**config.mk**
```make
export PLATFORM = asap7
export DESIGN_NAME = uart_time_report
export DESIGN_NICKNAME = d
export VERILOG_FILES = /design/src/rtl/uart_time_report.sv
export SDC_FILE = /design/constraint.sdc
export NUM_CORES = 1
export LEC_CHECK = 0
export BUFFER_PORTS_ARGS = -buffer_cell BUFx4_ASAP7_75t_R
export CAP_MARGIN = 25
export CORE_UTILIZATION = 45
export CORNER = BC
export DETAILED_ROUTE_END_ITERATION = 10
export PLACE_DENSITY = 0.81
export SYNTH_ARGS = -nofsm -noshare
export SYNTH_HDL_FRONTEND = slang
export SYNTH_SLANG_ARGS = --single-unit
```
**constraint.sdc**
```tcl
# times in ps, capacitances in fF
create_clock -name sys_clk -period 250 [get_ports sys_clk]
set_input_delay 37.5 -clock sys_clk [delete_from_list [all_inputs] [get_ports sys_clk]]
set_output_delay 37.5 -clock sys_clk [all_outputs]
set_load 5 [all_outputs]
```
**src/rtl/uart_time_report.sv**
```systemverilog
// ============================================================================
// uart_time_report: streams the RTC time (and date when TIME_REPORT_DATE_EN
// is defined) as one ASCII line into the uart_send handshake.
// Revision: 1.0
// ============================================================================
`default_nettype none

module uart_time_report #(
    parameter int AUTO_SEC = 1,
    parameter int ACK_WAIT = 4
) (
    input  logic       sys_clk,
    input  logic       sys_rst,
    input  logic [7:0] sec,
    input  logic [7:0] min,
    input  logic [7:0] hour,
    input  logic [7:0] day,
    input  logic [7:0] mon,
    input  logic [7:0] year,
    input  logic       rpt_req,
    input  logic       uart_tx_busy,
    output logic       uart_en,
    output logic [7:0] uart_din,
    output logic       rpt_busy,
    output logic       frame_done
);

    typedef enum logic [2:0] {
        S_IDLE  = 3'd0,
        S_LOAD  = 3'd1,
        S_SEND  = 3'd2,
        S_ACK   = 3'd3,
        S_DRAIN = 3'd4,
        S_NEXT  = 3'd5
    } state_t;

`ifdef TIME_REPORT_DATE_EN
    localparam logic [4:0] c_LAST = 5'd20;
`else
    localparam logic [4:0] c_LAST = 5'd9;
`endif
    localparam int              c_CW      = (ACK_WAIT > 1) ? $clog2(ACK_WAIT) : 1;
    localparam logic [c_CW-1:0] c_ACK_END = c_CW'(ACK_WAIT - 1);

    state_t          r_state, w_state_nx;
    logic [4:0]      r_idx;
    logic            r_pending;
    logic [7:0]      r_sec_prev;
    logic [7:0]      r_din;
    logic [c_CW-1:0] r_ack_cnt;
    logic [7:0]      r_sec, r_min, r_hour;
    logic            w_trigger, w_take, w_advance, w_load;
    logic [4:0]      w_idx_ld;
    logic [7:0]      w_byte;

    function automatic logic [7:0] digit(input logic [3:0] n);
        return (n > 4'd9) ? 8'h3F : (8'h30 + {4'h0, n});
    endfunction

`ifdef TIME_REPORT_DATE_EN
    logic [7:0] r_day, r_mon, r_year;

    function automatic logic [7:0] frame_byte(input logic [4:0] idx,
            input logic [7:0] h, input logic [7:0] m, input logic [7:0] s,
            input logic [7:0] d, input logic [7:0] mo, input logic [7:0] y);
        case (idx)
            5'd0:    return 8'h32;
            5'd1:    return 8'h30;
            5'd2:    return digit(y[7:4]);
            5'd3:    return digit(y[3:0]);
            5'd4:    return 8'h2D;
            5'd5:    return digit(mo[7:4]);
            5'd6:    return digit(mo[3:0]);
            5'd7:    return 8'h2D;
            5'd8:    return digit(d[7:4]);
            5'd9:    return digit(d[3:0]);
            5'd10:   return 8'h20;
            5'd11:   return digit(h[7:4]);
            5'd12:   return digit(h[3:0]);
            5'd13:   return 8'h3A;
            5'd14:   return digit(m[7:4]);
            5'd15:   return digit(m[3:0]);
            5'd16:   return 8'h3A;
            5'd17:   return digit(s[7:4]);
            5'd18:   return digit(s[3:0]);
            5'd19:   return 8'h0D;
            default: return 8'h0A;
        endcase
    endfunction

    // Byte 0 is loaded in the same edge as the snapshot, so it reads the live fields.
    assign w_byte = w_take ? frame_byte(w_idx_ld, hour, min, sec, day, mon, year)
                           : frame_byte(w_idx_ld, r_hour, r_min, r_sec, r_day, r_mon, r_year);
`else
    logic w_unused_date;
    assign w_unused_date = ^{day, mon, year};

    function automatic logic [7:0] frame_byte(input logic [4:0] idx,
            input logic [7:0] h, input logic [7:0] m, input logic [7:0] s);
        case (idx)
            5'd0:    return digit(h[7:4]);
            5'd1:    return digit(h[3:0]);
            5'd2:    return 8'h3A;
            5'd3:    return digit(m[7:4]);
            5'd4:    return digit(m[3:0]);
            5'd5:    return 8'h3A;
            5'd6:    return digit(s[7:4]);
            5'd7:    return digit(s[3:0]);
            5'd8:    return 8'h0D;
            default: return 8'h0A;
        endcase
    endfunction

    assign w_byte = w_take ? frame_byte(w_idx_ld, hour, min, sec)
                           : frame_byte(w_idx_ld, r_hour, r_min, r_sec);
`endif

    assign w_trigger = rpt_req || ((AUTO_SEC != 0) && (sec != r_sec_prev));
    assign w_take    = (r_state == S_IDLE) && r_pending;
    assign w_advance = (r_state == S_NEXT) && (r_idx != c_LAST);
    assign w_load    = w_take || w_advance;
    assign w_idx_ld  = w_take ? 5'd0 : (r_idx + 5'd1);

    always_ff @(posedge sys_clk) begin
        if (sys_rst) begin
            r_state    <= S_IDLE;
            r_idx      <= 5'd0;
            r_pending  <= 1'b0;
            r_sec_prev <= sec;
            r_din      <= 8'h00;
            r_ack_cnt  <= '0;
            r_sec      <= 8'h00;
            r_min      <= 8'h00;
            r_hour     <= 8'h00;
`ifdef TIME_REPORT_DATE_EN
            r_day      <= 8'h00;
            r_mon      <= 8'h00;
            r_year     <= 8'h00;
`endif
        end else begin
            r_state    <= w_state_nx;
            r_sec_prev <= sec;
            // A new trigger wins over the clear so nothing arriving at frame start is lost.
            r_pending  <= w_trigger || (r_pending && !w_take);
            if (w_take) begin
                r_idx  <= 5'd0;
                r_sec  <= sec;
                r_min  <= min;
                r_hour <= hour;
`ifdef TIME_REPORT_DATE_EN
                r_day  <= day;
                r_mon  <= mon;
                r_year <= year;
`endif
            end else if (w_advance) begin
                r_idx <= r_idx + 5'd1;
            end
            if (w_load)
                r_din <= w_byte;
            r_ack_cnt <= (r_state == S_ACK) ? r_ack_cnt + 1'b1 : '0;
        end
    end

    always_comb begin
        w_state_nx = r_state;
        uart_en    = 1'b0;
        frame_done = 1'b0;
        case (r_state)
            S_IDLE:  if (r_pending) w_state_nx = S_LOAD;
            S_LOAD:  w_state_nx = S_SEND;
            S_SEND: begin
                if (!uart_tx_busy) begin
                    uart_en    = 1'b1;
                    w_state_nx = S_ACK;
                end
            end
            S_ACK: begin
                if (uart_tx_busy)
                    w_state_nx = S_DRAIN;
                else if (r_ack_cnt == c_ACK_END)
                    w_state_nx = S_NEXT;
            end
            S_DRAIN: if (!uart_tx_busy) w_state_nx = S_NEXT;
            S_NEXT: begin
                if (r_idx == c_LAST) begin
                    frame_done = 1'b1;
                    w_state_nx = S_IDLE;
                end else begin
                    w_state_nx = S_LOAD;
                end
            end
            default: w_state_nx = S_IDLE;
        endcase
    end

    assign uart_din = r_din;
    // Busy drops in the frame_done cycle itself.
    assign rpt_busy = (r_state != S_IDLE) && !frame_done;

endmodule

`default_nettype wire

```
==> results.md, run 1 <==
* Outcome: complete, no violations
* Synthesized area divided by synthesized cell count at 0.134 µm²
* Final cell count without fillers at 400
* Final WL at 689 µm
* Post-synth ARST share at 0%
* Critical path cell sequence: INVx1, AND5x2, AND2x2, NOR2x1, BUFx4
* Fraction of power consumed by sequential logic at 45.9%
* Die height at 11.3 µm
* Clock root buffer: BUFx2
* Number of nets in the layout at 383
* Cell family with the largest share of critical-path delay: simple AND/OR/NAND/NOR gates
* Ant. Diodes at 0
* Number of violations of the max-capacitance limit at 0
* First-pass GRT wire length at 1130 µm
* Required arrival time at the worst endpoint at 213 ps
* Synthesis-to-layout area growth at 17.0%
* R2R Path End: uart_din[3]$_SDFFE_PP0P_
* Power per standard cell area at 17600 nW/µm²
* Part of the total power dissipated in the clock network at 25.0%
* Final worst slack at 9.00 ps
* Register bit count reported by yosys at 48
* Largest net degree at the start of global routing at 26
* Final Util at 53.5%
* Die width at 11.3 µm
* Element type at the critical path start: flip-flop
* Highest fanout seen on the critical path at 8
* Ratio of routed vias to standard cells at 7.09
* Post-route ant nets at 0
* Number of cells in the design after placement at 383
* H-tree depth at 2
* Placement row count at 34
* Reg-to-reg startpoint: r_state[1]$_SDFFE_PP0P_
* Startpoint of the lowest-slack hold path: sys_rst
* Netlist area before placement at 38.7 µm²
* CTS Buf Count at 5
* Sink count of the clock tree at 48
* Leading post-synthesis cells by instance count: DFFHQNx1, NAND2x1, OA211x2, INVx1, OA21x2
* Placed cell areas at 43.2 µm²
* Final setup violation count at 0
* Worst vdd rail ir drop at 4.61 mV
* Synth Warn # at 1
* Delay contributed by the slowest stage of the critical path at 52 ps
* Final Critical Period at 241 ps
* Number of distinct library cell variants in the gate-level netlist after synthesis at 42
* Placeable Area at 84.8 µm²
* Dominant cells by area after synthesis: DFFHQNx1, OA211x2, NAND2x1
* Max stage delay cell, worst path: DFFHQNx2
* Worst hold-check path type: in2reg
* GRT Resource Usage Total at 6.86%
* Count of port buffers added during placement at 36
* Clock tree skew after final layout at 4.49 ps
* Share of cells above drive strength 1 at 44.9%
* Area of combinational cells with multiple inputs at 22.0 µm²
* CTS tree: done
* Setup repair after global routing missed its margin: false
* Final clock period utilization by the worst path at 96.4%
* Synthesized netlist cell count at 290
* Via count of the first global-routing pass at 2604
* Switching part of the total at 31.1%
* Die area at 127 µm²
* Effective utilization at floorplan at 45.7%
* Capture endpoint of the worst hold path: r_pending$_SDFF_PP0_
* Measured slew at the worst slew-check pin at 80.5 ps
* Worst reg2reg path depth at 5
* Total congestion overflow at 0
* Library cell with the largest summed area after synthesis: DFFHQNx1
* Buffers plus inverters on the worst setup path at 2
* Share of synthesized area occupied by flip-flops and latches at 36.1%
* Leakage power at 28.6 nW
* Relative contribution of combinational cells to total power at 29.1%
* Cell-internal power at 549 µW
* Worst skew pair latency at 44 ps
* Register-to-register setup slack at 32 ps
* Number of iterations in the first detailed-routing pass at 4
* Most common cell in the netlist: DFFHQNx1
* Final GP Congestion at 0.552
* Count of vias placed by the detailed router at 2835
* Fin. Hold Viols at 0
* Final Instance Area at 45.3 µm²
* Worst-case clock buffer depth at 2
* CP endpoint kind: output port
* Area used by sequential logic in the layout at 14.0 µm²
* Mean routed wirelength per cell at 1.72 µm
* Cells on Worst Hold Path at 2
* Maximum clock frequency at 4.15 GHz
* Slew Viols, Final at 0
* Post-route DRC at 0
* Dpl hpwl at 519 µm
* NetSw at 248 µW
* Remaining max-slew budget at the tightest pin at 74.8%
* Main synth FF type: DFFHQNx1
* Number of top-level design ports at 63
* Share of the synthesized area in the top cell type at 36.1%
* Worst Path Class, Setup: reg2out
* Worst setup slack before clock tree synthesis at 37.0 ps
* Count of fill cells added during filler insertion at 424
* Arrival time at the worst endpoint at 204 ps
* Reg clk slew, reported paths at 36 ps
* Setup TNS after final layout at 0 ps
* Violation count after the first detailed-route iteration at 89
## what timing repair did
action,in CTS,in global routing
setup buffers,0,1
endpoints found under the hold margin,8,0
hold buffers,8,0
endpoints found under the setup margin,1,1
resized for setup,2,0
pin swaps,0,0
## state kept, by name, summed over array words and instances (netlist names)
| signal | count |
|---|---|
| r_ack_cnt | 2 |
| r_pending | 1 |
| r_sec | 8 |
| r_sec_prev | 8 |
| uart_din | 5 |
| r_hour | 8 |
| r_min | 8 |
| r_state | 3 |
| r_idx | 5 |
## kinds of logic after synthesis
| kind of cell | share of synthesized area (%) |
|---|---|
| other | 0.113 |
| DFF | 36.1 |
| AOI/OAI and AO/OA | 24.7 |
| and+or+nand+nor | 26.6 |
| xor gates and xnor gates | 4.97 |
| buffers and inverters | 7.49 |
## metal layers
layer	vias up	global-route usage [%]	routed length [µm]
M1	1134	-	-
M2	1520	15.2	259
M3	150	13.8	343
M4	31	2.39	60
M5	0	2.04	25
M6	0	0	0
M7	-	0	0
## cell usage in the layout (no fill, tap or decap), types with 2 or more instances in the layout
cell type,instances
AOI211x1,2
OR2x2,3
OR5x1,6
XNOR2x2,2
BUFx4,36
NOR2x1,7
AO221x1,2
OA211x2,31
OA21x2,16
NAND2x1,32
INVx2,2
AO21x1,10
AO32x1,4
AND4x1,8
BUFx2,13
OR4x1,10
AND5x1,3
OAI21x1,6
AOI21x1,2
TIELOx1,2
AND2x2,11
DFFHQNx1,47
AND3x1,9
INVx1,18
BUFx3,10
OR3x1,11
XOR2x2,10
## final cells by class
type | count | share of cell area (%)
clock buffer | 6 | 1.77
tap | 68 | 4.38
clock inverter | 2 | 0.965
tie | 2 | 0.193
sequential | 48 | 30.9
timing repair buffer | 54 | 11.3
inverter | 20 | 1.99
multi-input combinational | 200 | 48.5
## power by group through the flow
stage | Sequential [mW] | Combinational, mW | Clock (mW)
finish | 0.365 | 0.232 | 0.199
global route | 0.368 | 0.242 | 0.207
CTS | 0.366 | 0.232 | 0.200
detailed placement | 0.376 | 0.228 | 0
global placement | 0.375 | 0.227 | 0
floorplan | 0.370 | 0.197 | 0
## worst max path at each step
stage                                        from                  endpoint  slack [ps]  cells after the start
after detailed placement  r_state[1]$_SDFFE_PP0P_  uart_din[3]$_SDFFE_PP0P_          37                      5
after global routing      r_state[0]$_SDFFE_PP0P_                  rpt_busy           4                      6
after CTS                   r_idx[3]$_SDFFE_PP0P_                  rpt_busy           6                      5
final                       r_idx[3]$_SDFFE_PP0P_                  rpt_busy           9                      5
after floorplan             r_idx[2]$_SDFFE_PP0P_                  rpt_busy          51                      4
after global placement    r_state[1]$_SDFFE_PP0P_  uart_din[3]$_SDFFE_PP0P_          38                      5
## metrics by stage
stage,total power [mW],hold slack [ps]
detailed placement,0.604,45.8
finish,0.796,6.48
floorplan,0.567,28.3
CTS,0.798,6.17
global placement,0.602,45.6
global route,0.817,5.04
Note: power is estimated with default switching activity, not from simulation.
==> run 2: changes to the inputs <==
Settings changed: CORE_UTILIZATION 45 to 55, GPL_TIMING_DRIVEN set to 0, PLACE_DENSITY 0.81 to 0.93.
==> results.md, run 2 (synthesized netlist as in run 1, its figures left out) <==
* Number of cells in the design after placement at 387
* Tot Pwr at 814 µW
* Final worst slack at 9.02 ps
* Placement row count at 30
* Power per standard cell area at 17500 nW/µm²
* Count of fill cells added during filler insertion at 325
* Setup TNS after final layout at 0 ps
* Fraction of power consumed by sequential logic at 44.7%
* Die area at 108 µm²
* Routed M4 length at 72 µm
* Remaining max-slew budget at the tightest pin at 87.0%
* Worst skew pair latency at 44 ps
* WL M2 at 276 µm
* Length of routed M3 wiring at 399 µm
* Part of the total power dissipated in the clock network at 24.4%
* Worst vdd rail ir drop at 4.85 mV
* Final Critical Period at 241 ps
* Sink count of the clock tree at 48
* Arrival time at the worst endpoint at 203 ps
* Fin. Hold Viols at 0
* Worst Path Class, Setup: reg2out
* NetSw at 254 µW
* Maximum clock frequency at 4.15 GHz
* Mean routed wirelength per cell at 1.90 µm
* Number of iterations in the first detailed-routing pass at 3
* Via count of the first global-routing pass at 2668
* Worst hold-check path type: in2reg
* Final Instance Area at 46.4 µm²
* Required arrival time at the worst endpoint at 213 ps
* Leading cell type in the layout, fill and taps excluded: DFFHQNx1
* Number of violations of the max-capacitance limit at 0
* Switching part of the total at 31.2%
* Clock tree skew after final layout at 5.32 ps
* Commonest cells after routing, fill and taps aside: DFFHQNx1, BUFx4, NAND2x1, OA211x2, BUFx2
* Setup repair after global routing missed its margin: false
* CTS tree: done
* Count of port buffers added during placement at 36
* Critical path cell sequence: INVx1, AND5x2, AND2x2, NOR2x1, BUFx4
* Delay contributed by the slowest stage of the critical path at 53 ps
* M2 routing resource usage after global routing at 18.6%
* Total congestion overflow at 0
* Die height at 10.4 µm
* Violation count after the first detailed-route iteration at 62
* Dpl hpwl at 591 µm
* Post-route ant nets at 0
* GRT Resource Usage Total at 8.67%
* CTS Buf Count at 5
* Slew Viols, Final at 0
* CP endpoint kind: output port
* Buffers plus inverters on the worst setup path at 2
* Global routing's busiest layer: M3
* Outcome: complete, no violations
* M4 track demand over resource in global routing at 2.38%
* Final GP Congestion at 0.561
* Largest net degree at the start of global routing at 18
* Area of combinational cells with multiple inputs at 22.0 µm²
* Synthesis-to-layout area growth at 19.9%
* Max stage delay cell, worst path: DFFHQNx2
* Leakage power at 30.0 nW
* M3 usage at 18.6%
* Reg clk slew, reported paths at 37 ps
* Worst-case clock buffer depth at 2
* Clock root buffer: BUFx2
* Relative contribution of combinational cells to total power at 30.9%
* Cell-internal power at 560 µW
* Placeable Area at 67.4 µm²
* Number of top-level design ports at 63
* Effective utilization at floorplan at 57.5%
* Area used by sequential logic in the layout at 14.0 µm²
* Share of cells above drive strength 1 at 47.8%
* Final cell count without fillers at 405
* Ant. Diodes at 0
* Final setup violation count at 0
* Worst setup slack before clock tree synthesis at 39.2 ps
* Post-route DRC at 0
* Placed cell areas at 44.2 µm²
* H-tree depth at 2
* Number of nets in the layout at 396
* Element type at the critical path start: flip-flop
* Measured slew at the worst slew-check pin at 41.7 ps
* Count of vias placed by the detailed router at 2933
* Ratio of routed vias to standard cells at 7.24
* Die width at 10.4 µm
* First-pass GRT wire length at 1230 µm
* Final WL at 770 µm
* Cell family with the largest share of critical-path delay: simple AND/OR/NAND/NOR gates
* Final clock period utilization by the worst path at 96.4%
* Highest fanout seen on the critical path at 8
==> run 2: power groups by stage <==
stage / logic, mW / registers [mW] / clock network, mW
6_report: 0.251 / 0.364 / 0.199
5_1_grt: 0.260 / 0.366 / 0.205
4_1_cts: 0.251 / 0.363 / 0.198
3_5_place_dp: 0.247 / 0.374 / 0
3_3_place_gp: 0.245 / 0.373 / 0
2_1_floorplan: 0.197 / 0.370 / 0
==> run 2: area by class of cell <==
class / instances / area share (%)
well taps: 60 / 3.77
plain buffers: 21 / 4.30
inverters: 20 / 1.98
multi-input cells: 200 / 47.3
flip-flops and latches: 48 / 30.2
clock inverters: 2 / 0.942
repair buffers: 46 / 9.55
tie cells: 2 / 0.188
clock buffers: 6 / 1.73
==> run 2: through the flow <==
| stage | util (%) | hold slack [ps] |
|---|---|---|
| 3_3_place_gp | 65.6 | 45.9 |
| 2_1_floorplan | - | 28.3 |
| 5_1_grt | 68.9 | 5.85 |
| 4_1_cts | 68.6 | 6.48 |
| 6_report | 68.9 | 6.70 |
| 3_5_place_dp | 65.6 | 46.0 |
==> run 2: worst paths after layout <==
check,start,slack (ps),cells past startpoint,to
worst max register to register,r_idx[3]$_SDFFE_PP0P_,49,6,uart_din[3]$_SDFFE_PP0P_
worst min register to register,r_ack_cnt[0]$_SDFF_PP0_,48,1,r_ack_cnt[0]$_SDFF_PP0_
worst min-delay path,sys_rst,7,2,r_pending$_SDFF_PP0_
worst max-delay path,r_idx[3]$_SDFFE_PP0P_,9,5,rpt_busy
==> run 2: per-layer routing <==
metal	up-vias	share of wire [%]
M1	1160	-
M2	1525	36
M3	212	52
M4	36	9.4
M5	0	2.9
M6	0	0
M7	-	0
==> run 2: timing repair <==
item / CTS / global route
hold endpoints to repair: 8 / 0
gates resized for setup: 3 / 2
pin swaps: 0 / 0
hold buffers: 8 / 0
gates cloned: 0 / 0
setup buffers: 0 / 2
setup endpoints to repair: 2 / 1
==> run 3: changes to the inputs <==
Settings changed: CORE_UTILIZATION 55 to 50, PLACE_DENSITY 0.93 to 0.9.
Clock period 250 ps to 220 ps, I/O delays scaled along.
==> results.md, run 3 (synthesized netlist as in run 1, its figures left out) <==
* Clock root buffer: BUFx2
* Ratio of routed vias to standard cells at 7.22
* Count of fill cells added during filler insertion at 363
* Element type at the critical path start: flip-flop
* Dpl hpwl at 581 µm
* Worst Path Class, Setup: reg2out
* Number of nets in the layout at 405
* Delay contributed by the slowest stage of the critical path at 50 ps
* Violation count after the first detailed-route iteration at 85
* Worst-case clock buffer depth at 2
* Area of combinational cells with multiple inputs at 22.0 µm²
* Measured slew at the worst slew-check pin at 41.2 ps
* Fin. Hold Viols at 0
* Synthesis-to-layout area growth at 21.4%
* Final setup violation count at 0
* Maximum clock frequency at 4.73 GHz
* Die width at 10.8 µm
* Clock tree skew after final layout at 4.82 ps
* Effective utilization at floorplan at 51.2%
* Ant. Diodes at 0
* Setup TNS after final layout at 0 ps
* Reg-to-reg startpoint: r_state[0]$_SDFFE_PP0P_
* Highest fanout seen on the critical path at 3
* Count of port buffers added during placement at 36
* Cells on Worst Hold Path at 2
* Final Critical Period at 212 ps
* Die area at 117 µm²
* Sink count of the clock tree at 48
* Final WL at 780 µm
* Outcome: complete, no violations
* Max stage delay cell, worst path: DFFHQNx2
* Largest net degree at the start of global routing at 17
* Setup repair after global routing missed its margin: false
* Placement row count at 32
* Commonest cells after routing, fill and taps aside: DFFHQNx1, BUFx4, NAND2x1, OA211x2, BUFx2
* Critical path origin: r_idx[3]$_SDFFE_PP0P_
* Via count of the first global-routing pass at 2743
* Capturing instance or port of the critical path: rpt_busy
* Remaining max-slew budget at the tightest pin at 87.1%
* WL M2 at 275 µm
* Stages on worst setup path at 5
* Final clock period utilization by the worst path at 96.2%
* Number of violations of the max-capacitance limit at 0
* Critical path cell sequence: INVx2, AND5x2, AND2x2, NOR2x1, BUFx4f
* Leading cell type in the layout, fill and taps excluded: DFFHQNx1
* CTS tree: done
* Area used by sequential logic in the layout at 14.1 µm²
* Total congestion overflow at 0
* GRT Resource Usage Total at 8.33%
* Worst vdd rail ir drop at 4.10 mV
* Post-route DRC at 0
* Final GP Congestion at 0.540
* Slew Viols, Final at 0
* Register-to-register setup slack at 14 ps
* Number of top-level design ports at 63
* Number of iterations in the first detailed-routing pass at 3
* First-pass GRT wire length at 1230 µm
* Final Util at 62.2%
* Count of vias placed by the detailed router at 3017
* CTS Buf Count at 5
* Worst reg2reg path depth at 8
* CP endpoint kind: output port
* Power per standard cell area at 18400 nW/µm²
* Arrival time at the worst endpoint at 179 ps
* Mean routed wirelength per cell at 1.87 µm
* Cell family with the largest share of critical-path delay: simple AND/OR/NAND/NOR gates
* Share of cells above drive strength 1 at 50.0%
* Length of routed M3 wiring at 388 µm
* Reg clk slew, reported paths at 34 ps
* Leakage power at 30.8 nW
* Required arrival time at the worst endpoint at 187 ps
* Buffers plus inverters on the worst setup path at 2
* Worst hold-check path type: in2reg
* Die height at 10.8 µm
* Routed M4 length at 88 µm
* Post-route ant nets at 0
* R2R Path End: uart_din[3]$_SDFFE_PP0P_
* H-tree depth at 2
* Placeable Area at 75.6 µm²
* Worst skew pair latency at 44 ps
[run 3: layout make-up]
class | count | area share [%]
inverter | 20 | 2.05
tie | 2 | 0.186
sequential | 48 | 29.9
clock buffer | 5 | 0.775
clock inverter | 3 | 0.992
tap | 64 | 3.97
timing repair buffer | 55 | 11.1
buffer | 21 | 4.31
multi-input combinational | 200 | 46.7
[run 3: per-stage QoR]
| stage | cell area, µm² | setup slack, ps | instances | power, mW | hold slack (ps) |
|---|---|---|---|---|---|
| 2_1_floorplan | 38.8 | 26.0 | 291 | 0.644 | 23.8 |
| 3_3_place_gp | 44.3 | 16.0 | 391 | 0.702 | 41.2 |
| 3_5_place_dp | 44.3 | 14.9 | 391 | 0.706 | 41.4 |
| 4_1_cts | 46.3 | 2.33 | 411 | 0.857 | 3.30 |
| 5_1_grt | 47.0 | 1.76 | 418 | 0.889 | 0.114 |
| 6_report | 47.0 | 8.44 | 418 | 0.864 | 3.07 |
[run 3: report_power, final]
part           total (mW)  switching, mW  internal, mW
clock network       0.158          0.117        0.0417
registers           0.413         0.0357         0.378
logic               0.292          0.132         0.160
total               0.864          0.284         0.580
[run 3: worst min-delay path by stage]
stage	to	start	slack, ps
final	r_state[2]$_SDFFE_PP0P_	sys_rst	3
after global routing	r_state[2]$_SDFFE_PP0P_	sys_rst	0.1
after CTS	uart_din[0]$_SDFFE_PP0P_	sys_rst	3
after detailed placement	r_sec_prev[0]$_DFF_P_	sec[0]	41
after global placement	r_sec_prev[1]$_DFF_P_	sec[1]	41
after floorplan	r_sec_prev[0]$_DFF_P_	sec[0]	24
[run 3: layer usage]
| layer | up-vias | global-route usage [%] | part of all wire, % |
|---|---|---|---|
| M1 | 1178 | - | - |
| M2 | 1568 | 18.3 | 35 |
| M3 | 238 | 17.1 | 50 |
| M4 | 33 | 2.64 | 11 |
| M5 | 0 | 2.44 | 3.6 |
| M6 | 0 | 0 | 0 |
| M7 | - | 0 | 0 |
[run 3: timing repair]
| action | CTS | global route |
|---|---|---|
| pin swaps | 1 | 1 |
| resized for setup | 5 | 6 |
| hold endpoints to repair | 8 | 0 |
| gates cloned | 0 | 0 |
| setup buffers | 4 | 7 |
| hold buffers | 8 | 0 |
| setup endpoints to repair | 2 | 1 |
